==> config.mk <==
export PLATFORM = ihp-sg13g2
export DESIGN_NAME = pipe_hazard_ctrl_flat
export DESIGN_NICKNAME = d
export VERILOG_FILES = /design/src/rtl/pipe_hazard_ctrl_if.sv /design/src/rtl/pipe_hazard_ctrl.sv /design/src/flat_wrapper.sv
export SDC_FILE = /design/constraint.sdc
export NUM_CORES = 1
export LEC_CHECK = 0
export BUFFER_PORTS_ARGS = -buffer_cell sg13g2_buf_2
export CORE_AREA = 24 24 87 90
export DETAILED_ROUTE_END_ITERATION = 8
export DIE_AREA = 0 0 111 114
export PLACE_DENSITY = 0.6
export SYNTH_ARGS = -nofsm -noshare
export SYNTH_HDL_FRONTEND = slang
export SYNTH_SLANG_ARGS = --single-unit
==> constraint.sdc <==
create_clock -name clk_i -period 1.1 [get_ports clk_i]
set_clock_uncertainty 0.1 [all_clocks]
set_input_delay 0.11 -clock clk_i [delete_from_list [all_inputs] [get_ports clk_i]]
set_output_delay 0.11 -clock clk_i [all_outputs]
set_load 0.05 [all_outputs]
==> src/rtl/pipe_hazard_ctrl_if.sv <==
// Hazard-control bundle between the MIPS core datapath (master) and the
// hazard/memory-wait sequencer (slave).
interface pipe_hazard_ctrl_if;
  logic [4:0] IF_ID_rs_i;
  logic [4:0] IF_ID_rt_i;
  logic [4:0] ID_EX_rt_i;
  logic       ID_EX_MemRead_i;
  logic       branch_i;
  logic       branch_taken_i;
  logic       jump_i;
  logic       EX_MEM_memacc_i;
  logic       mem_ack_i;
  logic       pc_write_o;
  logic       if_id_write_o;
  logic       if_id_flush_o;
  logic       id_ex_bubble_o;
  logic       pipe_hold_o;
  logic       mem_req_o;
  logic       mem_err_o;

  modport master (
    output IF_ID_rs_i, IF_ID_rt_i, ID_EX_rt_i, ID_EX_MemRead_i,
           branch_i, branch_taken_i, jump_i, EX_MEM_memacc_i, mem_ack_i,
    input  pc_write_o, if_id_write_o, if_id_flush_o, id_ex_bubble_o,
           pipe_hold_o, mem_req_o, mem_err_o
  );

  modport slave (
    input  IF_ID_rs_i, IF_ID_rt_i, ID_EX_rt_i, ID_EX_MemRead_i,
           branch_i, branch_taken_i, jump_i, EX_MEM_memacc_i, mem_ack_i,
    output pc_write_o, if_id_write_o, if_id_flush_o, id_ex_bubble_o,
           pipe_hold_o, mem_req_o, mem_err_o
  );
endinterface

==> src/rtl/pipe_hazard_ctrl.sv <==
// Load-use bubble, taken-branch/jump flush and data-memory wait freeze for the
// 5-stage MIPS pipe. Optional stall counter enabled by HAZ_PERF_CNT_EN.
module pipe_hazard_ctrl #(
  parameter int unsigned MEM_TIMEOUT = 16
`ifdef HAZ_PERF_CNT_EN
  , parameter int unsigned CNT_W = 16
`endif
) (
  input  logic               clk_i,
  input  logic               rst_i,
  pipe_hazard_ctrl_if.slave  hz
`ifdef HAZ_PERF_CNT_EN
  , output logic [CNT_W-1:0] stall_cnt_o
`endif
);

  typedef enum logic {RUN = 1'b0, MEMWAIT = 1'b1} state_e;

  localparam logic [7:0] TMO = 8'(MEM_TIMEOUT);

  state_e     state_q, state_d;
  logic [7:0] wait_q, wait_d;
  logic       err_q, err_d;

  logic run, tmo_hit, freeze, timeout, load_use, xfer;

  always_comb begin
    run      = (state_q == RUN);
    tmo_hit  = (wait_q == TMO);
    freeze   = run ? (hz.EX_MEM_memacc_i & ~hz.mem_ack_i)
                   : (~hz.mem_ack_i & ~tmo_hit);
    timeout  = ~run & ~hz.mem_ack_i & tmo_hit;
    load_use = hz.ID_EX_MemRead_i && (hz.ID_EX_rt_i != 5'd0) &&
               ((hz.ID_EX_rt_i == hz.IF_ID_rs_i) || (hz.ID_EX_rt_i == hz.IF_ID_rt_i));
    xfer     = (hz.branch_i & hz.branch_taken_i) | hz.jump_i;
  end

  // Hazard checks also apply on the MEMWAIT release cycle, since the pipe
  // advances then and a held branch/load-use must not be lost.
  always_comb begin
    hz.pc_write_o     = 1'b0;
    hz.if_id_write_o  = 1'b0;
    hz.if_id_flush_o  = 1'b0;
    hz.id_ex_bubble_o = 1'b0;
    hz.pipe_hold_o    = 1'b0;
    hz.mem_req_o      = 1'b0;
    hz.mem_err_o      = 1'b0;
    if (rst_i) begin
      hz.pc_write_o     = ~freeze & ~load_use;
      hz.if_id_write_o  = ~freeze & ~load_use;
      hz.id_ex_bubble_o = ~freeze & load_use;
      hz.if_id_flush_o  = ~freeze & ~load_use & xfer;
      hz.pipe_hold_o    = freeze;
      hz.mem_req_o      = run ? hz.EX_MEM_memacc_i : 1'b1;
      hz.mem_err_o      = err_q | timeout;
    end
  end

  always_comb begin
    state_d = state_q;
    wait_d  = wait_q;
    err_d   = err_q | timeout;
    if (run) begin
      if (hz.EX_MEM_memacc_i && !hz.mem_ack_i) begin
        state_d = MEMWAIT;
        wait_d  = 8'd1;
      end
    end else if (hz.mem_ack_i || tmo_hit) begin
      state_d = RUN;
      wait_d  = '0;
    end else if (wait_q != '1) begin
      wait_d = wait_q + 8'd1;
    end
  end

  always_ff @(posedge clk_i or negedge rst_i) begin
    if (!rst_i) begin
      state_q <= RUN;
      wait_q  <= '0;
      err_q   <= 1'b0;
    end else begin
      state_q <= state_d;
      wait_q  <= wait_d;
      err_q   <= err_d;
    end
  end

`ifdef HAZ_PERF_CNT_EN
  logic [CNT_W-1:0] stall_cnt_q;

  always_ff @(posedge clk_i or negedge rst_i) begin
    if (!rst_i) begin
      stall_cnt_q <= '0;
    end else if (!hz.pc_write_o && stall_cnt_q != '1) begin
      stall_cnt_q <= stall_cnt_q + 1'b1;
    end
  end

  assign stall_cnt_o = stall_cnt_q;
`endif

endmodule

==> src/flat_wrapper.sv <==
// flat-port wrapper written by rule: the top's interface ports become plain ports
module pipe_hazard_ctrl_flat 
#(
  parameter int unsigned MEM_TIMEOUT = 16

)
  (clk_i, rst_i, hz_IF_ID_rs_i, hz_IF_ID_rt_i, hz_ID_EX_rt_i, hz_ID_EX_MemRead_i, hz_branch_i, hz_branch_taken_i, hz_jump_i, hz_EX_MEM_memacc_i, hz_mem_ack_i, hz_pc_write_o, hz_if_id_write_o, hz_if_id_flush_o, hz_id_ex_bubble_o, hz_pipe_hold_o, hz_mem_req_o, hz_mem_err_o);
  pipe_hazard_ctrl_if hz_i ();
  input  logic clk_i;
  input  logic rst_i;
  input wire logic [$bits(hz_i.IF_ID_rs_i)-1:0] hz_IF_ID_rs_i;
  input wire logic [$bits(hz_i.IF_ID_rt_i)-1:0] hz_IF_ID_rt_i;
  input wire logic [$bits(hz_i.ID_EX_rt_i)-1:0] hz_ID_EX_rt_i;
  input wire logic [$bits(hz_i.ID_EX_MemRead_i)-1:0] hz_ID_EX_MemRead_i;
  input wire logic [$bits(hz_i.branch_i)-1:0] hz_branch_i;
  input wire logic [$bits(hz_i.branch_taken_i)-1:0] hz_branch_taken_i;
  input wire logic [$bits(hz_i.jump_i)-1:0] hz_jump_i;
  input wire logic [$bits(hz_i.EX_MEM_memacc_i)-1:0] hz_EX_MEM_memacc_i;
  input wire logic [$bits(hz_i.mem_ack_i)-1:0] hz_mem_ack_i;
  output wire logic [$bits(hz_i.pc_write_o)-1:0] hz_pc_write_o;
  output wire logic [$bits(hz_i.if_id_write_o)-1:0] hz_if_id_write_o;
  output wire logic [$bits(hz_i.if_id_flush_o)-1:0] hz_if_id_flush_o;
  output wire logic [$bits(hz_i.id_ex_bubble_o)-1:0] hz_id_ex_bubble_o;
  output wire logic [$bits(hz_i.pipe_hold_o)-1:0] hz_pipe_hold_o;
  output wire logic [$bits(hz_i.mem_req_o)-1:0] hz_mem_req_o;
  output wire logic [$bits(hz_i.mem_err_o)-1:0] hz_mem_err_o;
  assign hz_i.IF_ID_rs_i = hz_IF_ID_rs_i;
  assign hz_i.IF_ID_rt_i = hz_IF_ID_rt_i;
  assign hz_i.ID_EX_rt_i = hz_ID_EX_rt_i;
  assign hz_i.ID_EX_MemRead_i = hz_ID_EX_MemRead_i;
  assign hz_i.branch_i = hz_branch_i;
  assign hz_i.branch_taken_i = hz_branch_taken_i;
  assign hz_i.jump_i = hz_jump_i;
  assign hz_i.EX_MEM_memacc_i = hz_EX_MEM_memacc_i;
  assign hz_i.mem_ack_i = hz_mem_ack_i;
  assign hz_pc_write_o = hz_i.pc_write_o;
  assign hz_if_id_write_o = hz_i.if_id_write_o;
  assign hz_if_id_flush_o = hz_i.if_id_flush_o;
  assign hz_id_ex_bubble_o = hz_i.id_ex_bubble_o;
  assign hz_pipe_hold_o = hz_i.pipe_hold_o;
  assign hz_mem_req_o = hz_i.mem_req_o;
  assign hz_mem_err_o = hz_i.mem_err_o;
  pipe_hazard_ctrl #(.MEM_TIMEOUT(MEM_TIMEOUT)) u_core (.clk_i(clk_i), .rst_i(rst_i), .hz(hz_i));
endmodule
Yosys cells after proc, flatten, opt, wreduce, memory -nomap -nowiden
Cells that the tools add are included.
Widths: inputs -> output; s select.
{"block": "totals", "register_bits": 10, "elab_cells": 47, "input_bits": 23, "output_inout_bits": 7}
{"block": "op_classes", "n_bitwise": 14, "reduce_logical": 9, "n_mux": 15, "eq_ne": 5, "n_addsub": 1}
{"cell": "$mux 8", "n": 4}
{"cell": "$mux 1", "n": 11}
{"cell": "$eq 5x5->1", "n": 2}
{"cell": "$add 8x1->8 const B", "n": 1}
{"cell": "$and 1x1->1", "n": 8}
{"cell": "$eq 8x5->1 const B", "n": 1}
{"cell": "$ne 8x8->1 const B", "n": 1}
{"cell": "$reduce_bool 5->1", "n": 1}
{"cell": "$not 1->1", "n": 4}
{"cell": "$logic_and 1x1->1", "n": 3}
{"cell": "$ne 3x3->1 const B", "n": 1}
{"cell": "$logic_or 1x1->1", "n": 2}
{"cell": "$or 1x1->1", "n": 2}
{"cell": "$reduce_and 2->1", "n": 1}
{"cell": "$reduce_bool 2->1", "n": 1}
{"cell": "$logic_not 1->1", "n": 1}

Longest topological paths before layout
Gate-level depths: netlist (run 1).
{"block": "logic_depth", "ltp_word": 8, "ltp_mapped": 7, "mapped_depth_nobuf": 5}

Least setup slack after synthesis (run 1)
OpenSTA, ideal clock, no wires.
{"block": "synth_path", "kind": "reg-to-output", "start": "register u_core.wait_q[0]", "end": "output port hz_pc_write_o", "slack_ns": -0.634, "arrival_time_ns": 1.524, "path_stages_with_launch": 8, "required_time_ns": 0.890, "n_path_buf": 2, "path_cell_list": "dfrbpq_1 > buf_8 > or4_1 > nor4_2 > nand2b_1 > nand3b_1 > nor2_1 > buf_1"}
{"block": "synth_via", "elab_chain_cells": 7}
{"element": "start: declaration", "line": "pipe_hazard_ctrl.sv:22", "source": "logic [7:0] wait_q, wait_d;"}
{"element": "start signal: assignment", "line": "pipe_hazard_ctrl.sv:83", "source": "wait_q <= wait_d;"}
{"element": "$eq 8x5->1", "line": "pipe_hazard_ctrl.sv:29", "source": "tmo_hit = (wait_q == TMO);"}
{"element": "$not 1->1", "line": "pipe_hazard_ctrl.sv:31", "source": ": (~hz.mem_ack_i & ~tmo_hit);"}
{"element": "$and 1x1->1", "line": "pipe_hazard_ctrl.sv:31"}
{"element": "$mux 1", "line": "pipe_hazard_ctrl.sv:30", "source": "freeze = run ? (hz.EX_MEM_memacc_i & ~hz.mem_ack_i)"}
{"element": "$not 1->1"}
{"element": "$and 1x1->1"}
{"element": "$mux 1"}
{"element": "end: declaration", "line": "flat_wrapper.sv:20", "source": "output wire logic [$bits(hz_i.pc_write_o)-1:0] hz_pc_write_o;"}
No other way between the ends.

Worst setup path after layout (run 1)
{"block": "layout_path", "start": "register u_core.wait_q[6]", "end": "output port hz_id_ex_bubble_o"}
{"block": "layout_via", "elab_chain_cells": 7}
{"element": "$eq 8x5->1", "line": "pipe_hazard_ctrl.sv:29"}
{"element": "$not 1->1", "line": "pipe_hazard_ctrl.sv:31"}
{"element": "$and 1x1->1", "line": "pipe_hazard_ctrl.sv:31"}
{"element": "$mux 1", "line": "pipe_hazard_ctrl.sv:30"}
{"element": "$not 1->1", "line": "pipe_hazard_ctrl.sv:51", "source": "hz.id_ex_bubble_o = ~freeze & load_use;"}
{"element": "$and 1x1->1", "line": "pipe_hazard_ctrl.sv:51"}
{"element": "$mux 1", "line": "pipe_hazard_ctrl.sv:48", "source": "if (rst_i) begin"}
{"element": "end: declaration", "line": "flat_wrapper.sv:23", "source": "output wire logic [$bits(hz_i.id_ex_bubble_o)-1:0] hz_id_ex_bubble_o;"}
No other way between the ends.

==> impl_results.md, run 1 <==
* HP Class: in2async
* FF-to-FF End: u_core.wait_q[5]
* Worst reg-to-reg setup slack at -0.13 ns
* Synthesis-stage register bit count at 10
* Hold-fix buffers at CTS at 0
* Max-slew violations at 0
* Max_cap viols at 0
* Hold Vio Cnt, Final at 0
* CP Class: reg2out
* Clk sinks at 10
* Die X at 111 um
* DR vias at around 800
* Max clock buf depth at 2
* Core area at approximately 3800 um^2
* Metal4 WL at 48 um
* Fill cells at ~250
* Post-synthesis sequential area ratio at 37.5%
* Setup ws final at -0.321 ns
* Share of cells above drive strength 1 at 30.3%
* First DRT Iteration DRCs at 56
* Pwr/cell area at around 530 nW/um^2
* Achievable Freq at ~700 MHz
* Commonest non-fill, non-tap cell in the layout: buf_2
* Seq pwr share at about 58%
* TritonCTS clock tree: done
* CTS HTree Levels at 1
* Die area at around 13000 um^2
* Placed cell area at 1730 um^2
* Grt ovf at 0
* R2R depth at 7
* DR WL Metal3 at 1.52 mm
* Mean post-synth cell area at ~15 um^2
* Final non-filler cell total at 142
* RD Place Congestion at between 0.5 and 0.6
* Gr usage total at under 10%
* Violations in the final reports: setup timing
* Int Pwr at 728 uW
* Root buffer cell: buf_2
* Initial Util at about 34%
* Worst hold margin at 0.0596 ns
* Critical path arrival at roughly 1.2 ns
* N_taps at 0
* Number of antenna violations at the first check in global routing at 0
* Power share of the clock group at about 14%
* DR DRC count at 0
* Top post-synthesis cells by area: dfrbpq_1 37%, xor2_1 11%, o21ai_1 8.3%, nor2_1 6.1%, nor3_1 5.5%
* Sw frac at roughly a quarter
* First-pass GRT wire length at 5.09 mm
* Max-fanout violation count at 0
* Post-synth top area share at a little under two fifths
* Post-route clock period utilization at 129%
* Number of warnings issued by yosys at 1
* Post-route ant nets at 0
* Post-synthesis cell type count at 23
* Synthesized area at approximately 1300 um^2
* I/O Pins at 30
* Clock transition at the registers of the reported paths at ~0.06 ns
* Drt pass-1 iters at 4
* Area Overhead vs Synth at 39.4%
* Design Area, Final at around 1800 um^2
* Outcome: complete, but fails checks
* Cell Rows at 16
* P_sw at ~240 uW
* WL/cell at between 20 and 25 um
* LEAKAGE at between 100 and 150 nW
* Combinational power share at between 20 and 30%
* Mapped Cells at 90
* Mean number of vias per cell at roughly 5.5
* Latest clock arrival within the worst-skew pair at 0.16 ns
* Slew margin rel. at between 90% and 100%
* Vias in the first global route at approximately 860
* Syn Nets at 113
* Worst-Margin Slew at 0.233 ns
* Pin count of the biggest net entering global routing at 9
* Most frequent cells in the layout: 28 x buf_2, 19 x buf_1, 12 x o21ai_1
* Port Buffer Count at 29
* CP Capture Type: output port
* Total wire length at 3.26 mm
* Nets at ~170
* Peak VDD IR at 3.42 mV
* Critical Path RT at a little under 0.9 ns
* RSZ-0062 raised after global routing: true
* CP Max Fanout at 3
* Final core utilization at 47.9%
* Total CTS buffers at 3
* Inst Count DP at around 140
* Final setup fails at 12
* Fin crit period at about 1.4 ns
* Die Y at roughly 110 um
* FF-to-FF Start: u_core.wait_q[6]
* ANT cells at 0
* Cell accounting for the most synthesized area: dfrbpq_1
* Metal2 Wirelength at about 1.7 mm
* Setup crit start kind: flip-flop
* Pre-CTS setup slack at -0.174 ns
* Post-DP HPWL at 2.76 mm
==> sequential cells by signal (all words and copies together), names as in the netlist <==
name	flops
u_core.err_q	1
u_core.state_q	1
u_core.wait_q	8
==> final cells by class <==
cell class | instances | area, um^2 | area share [%]
Clock buffer | 3 | 27.2 | 1.49
Sequential cell | 10 | 490 | 26.9
Inverter | 1 | 5.44 | 0.299
Timing Repair Buffer | 51 | 494 | 27.1
Multi-Input combinational cell | 77 | 807 | 44.3
==> how the worst max path moves through the flow <==
stage                                start           endpoint  slack (ns)  depth (start not counted)
after detailed placement  u_core.wait_q[6]  hz_id_ex_bubble_o       -0.17                          7
after CTS                 u_core.wait_q[6]  hz_id_ex_bubble_o       -0.32                          7
after global placement    u_core.wait_q[6]     hz_pipe_hold_o       -0.14                          7
final                     u_core.wait_q[6]  hz_id_ex_bubble_o       -0.32                          7
after global routing      u_core.wait_q[6]   hz_if_id_write_o       -0.42                          7
after floorplan           u_core.wait_q[0]      hz_pc_write_o       -0.47                          7
==> worst max-delay path, cell delays in order (launching register included) <==
cell and delay [ns]:
dfrbpq_1 0.19, or4_1 0.21, nor4_2 0.12, nand2b_1 0.12, nand3b_1 0.09, buf_4 0.10
nor3_2 0.10, buf_8 0.12
==> synth_stat cells <==
cell and n:
nand3_1 3, a22oi_1 2, and3_1 1, nand2_1 3, nand4_1 1, nor2_1 11, nor3_1 8, dfrbpq_1 10
or4_1 2, xor2_1 10, nor4_2 1, and4_2 1, a21oi_1 4, a21o_1 2, and2_1 6, o21ai_1 12
inv_1 1, buf_8 1, or2_1 1, nand2b_1 5, nand3b_1 2, buf_1 1, nor2b_1 2
==> what timing repair did <==
action	in CTS	in global routing
cloned	0	0
setup buffers	0	0
pin swaps	2	0
endpoints found under the setup margin	14	15
resized for setup	11	0
==> per-stage QoR <==
step / setup TNS (ns) / power [mW]
2_1_floorplan: -1.77 / 0.735
3_3_place_gp: -1.28 / 0.806
3_5_place_dp: -1.61 / 0.810
4_1_cts: -2.35 / 0.968
5_1_grt: -3.61 / 1.01
6_report: -2.38 / 0.966
==> power groups by stage <==
stage	clock [mW]	sequential [mW]	combinational [mW]
after global placement	0	0.563	0.244
after CTS	0.135	0.557	0.276
after floorplan	0	0.574	0.161
final	0.133	0.556	0.276
after global routing	0.150	0.558	0.303
after detailed placement	0	0.561	0.248
==> cell families after synthesis <==
group	synth area share, %
and+or+nand+nor	34.0
AOI/OAI and AO/OA	14.7
xor gates and xnor gates	11.1
DFF	37.5
buffers and inverters	2.77
==> routing by layer <==
metal   global-route usage [%]  part of all wire [%]  vias to the layer above
Metal4                       0                   1.5                        0
Metal5                       0                     0                        -
Metal2                    9.14                    52                      347
Metal1                       -                     -                      428
Metal3                    6.00                    47                        8
Power figures use the tool's default switching activity.
==> inputs of run 2 (changes only) <==
Settings changed: ABC_AREA set to 1, PLACE_DENSITY 0.6 to 0.62.
==> run 2 against run 1 <==
Against the previous run: the run still ends with setup timing unresolved; utilization grew 3.8 points; non-clock buffer count grew 1; worst hold slack gained 0.0070 ns; setup slack gained 0.17 ns; register-to-register slack gained 0.12 ns; synthesized cell count grew 24%; final area grew 8.0%; routed wire length shrank 6.1%; via count grew 0.77%; sequential cell count is the same; count of clock-buffer cells in the layout is the same; highest routed layer unchanged.
==> impl_results.md, run 2 <==
* Outcome: complete, but fails checks
* Violations in the final reports: setup timing
* Drt pass-1 iters at 4 (unchanged)
* DR WL Metal3 at 1.64 mm (+7.8%)
* I/O Pins at 30 (unchanged)
* Total CTS buffers at 3 (unchanged)
* Clock transition at the registers of the reported paths at 0.07 ns (about the same)
* Sw frac at 23.6% (-0.94 points)
* ANT cells at 0 (unchanged)
* Total wire length at 3.06 mm (-6.1%)
* Share of cells above drive strength 1 at 34.9% (+4.7 points)
* Int Pwr at 681 uW (-6.6%)
* Inst Count DP at 158 (+14%)
* Most frequent cells in the layout: 30 x nand2_1, 26 x buf_2, 23 x buf_1
* Top Registers: u_core.wait_q: 8 flops, u_core.err_q: 1 flops, u_core.state_q: 1 flops
* Crit path max-delay cell type: dfrbpq_2
* Vias in the first global route at 834 (-2.6%)
* DR DRC count at 0 (unchanged)
* Die X at 111 um (unchanged)
* N_taps at 0 (unchanged)
* Pwr/cell area at 453 nW/um^2 (-15%)
* P_sw at 211 uW (-11%)
* Root buffer cell: buf_2
* WP buf/inv at 3 (+1)
* Combinational power share at 26.5% (-2.1 points)
* Mapped Cells at 112 (+24%)
* Gr usage total at 3.57% (-0.11 points)
* Initial Util at 35.9% (+1.5 points)
* Max reg flops at 8 (unchanged)
* Max_cap viols at 0 (unchanged)
* CP top delay family: simple AND/OR/NAND/NOR gates
* Seq pwr share at 58.8% (+1.2 points)
* DR vias at 789 (+0.77%)
* Final non-filler cell total at 166 (+17%)
* Post-synthesis sequential area ratio at 35.9% (-1.5 points)
* Design Area, Final at 1970 um^2 (+8.0%)
* Most used DFF post-synth: dfrbpq_1
* Latest clock arrival within the worst-skew pair at 0.17 ns (about the same)
* First-pass GRT wire length at 4.87 mm (-4.4%)
* Core area at 3800 um^2 (unchanged)
* Post-DP HPWL at 2.57 mm (-7.0%)
* Final core utilization at 51.8% (+3.8 points)
* Top post-synthesis cells by area: dfrbpq_1 36%, nand2_1 17%, nor2_1 7.4%, xnor2_1 7.4%, inv_1 6.0%
* CP Class: reg2out
* TritonCTS clock tree: done
* Cell Rows at 16 (unchanged)
* Max Used Layer: Metal4
* Hold-fix buffers at CTS at 0 (unchanged)
* Max-fanout violation count at 0 (unchanged)
* Slowest stage delay, CP at 0.21 ns (about the same)
* Grt ovf at 0 (unchanged)
* Number of warnings issued by yosys at 1 (unchanged)
* Post-route ant nets at 0 (unchanged)
* Metal2 Wirelength at 1.37 mm (-19%)
* Commonest non-fill, non-tap cell in the layout: nand2_1
* WL/cell at 18.4 um (-20%)
* Hold Vio Cnt, Final at 0 (unchanged)
* CP Capture Type: output port
* RD Place Congestion at 0.567 (+5.7%)
* HP Class: in2async
* Peak VDD IR at 6.59 mV (+93%)
* Cell accounting for the most synthesized area: dfrbpq_1
* Worst reg-to-reg setup slack at -0.01 ns (+0.12 ns)
* Post-synthesis cell type count at 22 (-4.3%)
* LEAKAGE at 126 nW (-3.6%)
* First DRT Iteration DRCs at 55 (-1.8%)
* Area Overhead vs Synth at 44.3%
* CTS HTree Levels at 1 (unchanged)
* RSZ-0062 raised after global routing: true
* Synth top cells by count: 32 x nand2_1, 15 x inv_1, 14 x nor2_1, 10 x dfrbpq_1, 7 x xnor2_1
* CP Max Fanout at 2 (-1)
* Nets at 191 (+14%)
* Multi-input gate area at 807 um^2 (unchanged)
* Die Y at 114 um (unchanged)
* Largest register by flop count: u_core.wait_q
* Most used cell, CP: nor2_2
* Post-synth top area share at 35.9% (-1.5 points)
* Max-slew violations at 0 (unchanged)
* Final setup fails at 11 (-1)
* Metal4 WL at 57 um (+19%)
* Fill cells at 228 (-8.4%)
* Sequential cell area at 497 um^2 (+1.5%)
* Synthesized area at 1360 um^2 (+4.3%)
* Achievable Freq at 797 MHz (+13%)
* Max clock buf depth at 2 (unchanged)
* Mean post-synth cell area at 12.2 um^2 (-16%)
* Post-route clock period utilization at 114% (-15 points)
* Worst path cell trace: inv_2 -> nor2_2 -> nand2_2 -> nor2_2 -> nor2_2 -> nor2_2 -> inv_2 -> nor2_2 -> nand2_2 -> nor2_2 -> buf_8
* Power share of the clock group at 14.8% (+1.0 points)
* Setup ws final at -0.155 ns (+0.166 ns)
* Slew margin rel. at 93.2% (+2.5 points)
* Worst-Margin Slew at 0.171 ns (-0.0618 ns)
* Pin count of the biggest net entering global routing at 8 (-1)
* Clk sinks at 10 (unchanged)
* Critical Path RT at 0.89 ns (about the same)
* Number of antenna violations at the first check in global routing at 0 (unchanged)
* Mean number of vias per cell at 4.75 (-14%)
* Port Buffer Count at 29 (unchanged)
* Setup crit start kind: flip-flop
* Critical path arrival at 1.04 ns (-0.17 ns)
* Synthesis-stage register bit count at 10 (unchanged)
* Most frequent cell after synthesis: nand2_1
* Placed cell area at 1770 um^2 (+2.1%)
* Syn Nets at 135 (+19%)
* Die area at 12700 um^2 (unchanged)
* Fin crit period at 1.25 ns (-0.166 ns)
[run 2: kinds of logic (layout without fill, tap and decap cells)]
kind of cell              after synthesis  count (layout)  share of synthesized area, %
buffers and inverters                  17              71                          7.05
AOI/OAI and AO/OA                       5               5                          3.45
xor gates and xnor gates               10              10                          10.6
DFF                                    10              10                          35.9
and+or+nand+nor                        70              70                          43.0
[run 2: path summary, 6_finish.rpt]
path | cells after the start | to | start
worst min register to register | 2 | u_core.err_q | u_core.err_q
max in group asynchronous | 2 | u_core.err_q | rst_i
worst min-delay path | 1 | u_core.wait_q[4] | rst_i
worst max register to register | 9 | u_core.wait_q[6] | u_core.wait_q[1]
min in group clk_i | 4 | u_core.err_q | hz_mem_ack_i
worst max-delay path | 11 | hz_if_id_flush_o | u_core.wait_q[4]
[run 2: area by class of cell]
| cell class | count | area share, % |
|---|---|---|
| Clock buffer | 3 | 1.38 |
| Sequential cell | 10 | 25.3 |
| Timing Repair Buffer | 52 | 27.4 |
| Inverter | 16 | 4.98 |
| Multi-Input combinational cell | 85 | 41.0 |
[run 2: routing by layer]
metal / vias up / GRT usage [%]
Metal1: 459 / -
Metal2: 316 / 7.71
Metal3: 14 / 6.68
Metal4: 0 / 0
Metal5: - / 0
[run 2: worst register-to-register path: cells and delay by family (launching register included)]
family / cells / stage delay (ns)
buf+inv: 1 / 0.09
flops: 1 / 0.22
simple gates: 8 / 0.58
[run 2: stage by stage]
stage	worst slack (ns)	hold slack [ns]	total power [mW]	TNS, ns
5_1_grt	-0.268	0.0607	0.937	-2.08
3_3_place_gp	-0.0233	0.178	0.723	-0.0233
2_1_floorplan	-0.0655	0.107	0.649	-0.125
4_1_cts	-0.168	0.0678	0.880	-0.851
3_5_place_dp	-0.0537	0.181	0.726	-0.0933
6_report	-0.155	0.0667	0.891	-0.643
[run 2: power by group through the flow]
stage	Combinational, mW	Clock [mW]	Sequential [mW]
floorplan	0.120	0	0.529
detailed placement	0.197	0	0.529
CTS	0.223	0.134	0.523
global route	0.258	0.156	0.523
global placement	0.196	0	0.527
finish	0.236	0.131	0.524
[run 2: repair_timing]
action,4_1_cts,5_1_grt
hold endpoints to repair,0,0
setup buffers,0,5
gates resized for setup,17,7
setup endpoints to repair,11,14
pin swaps,3,0
gates cloned,0,0
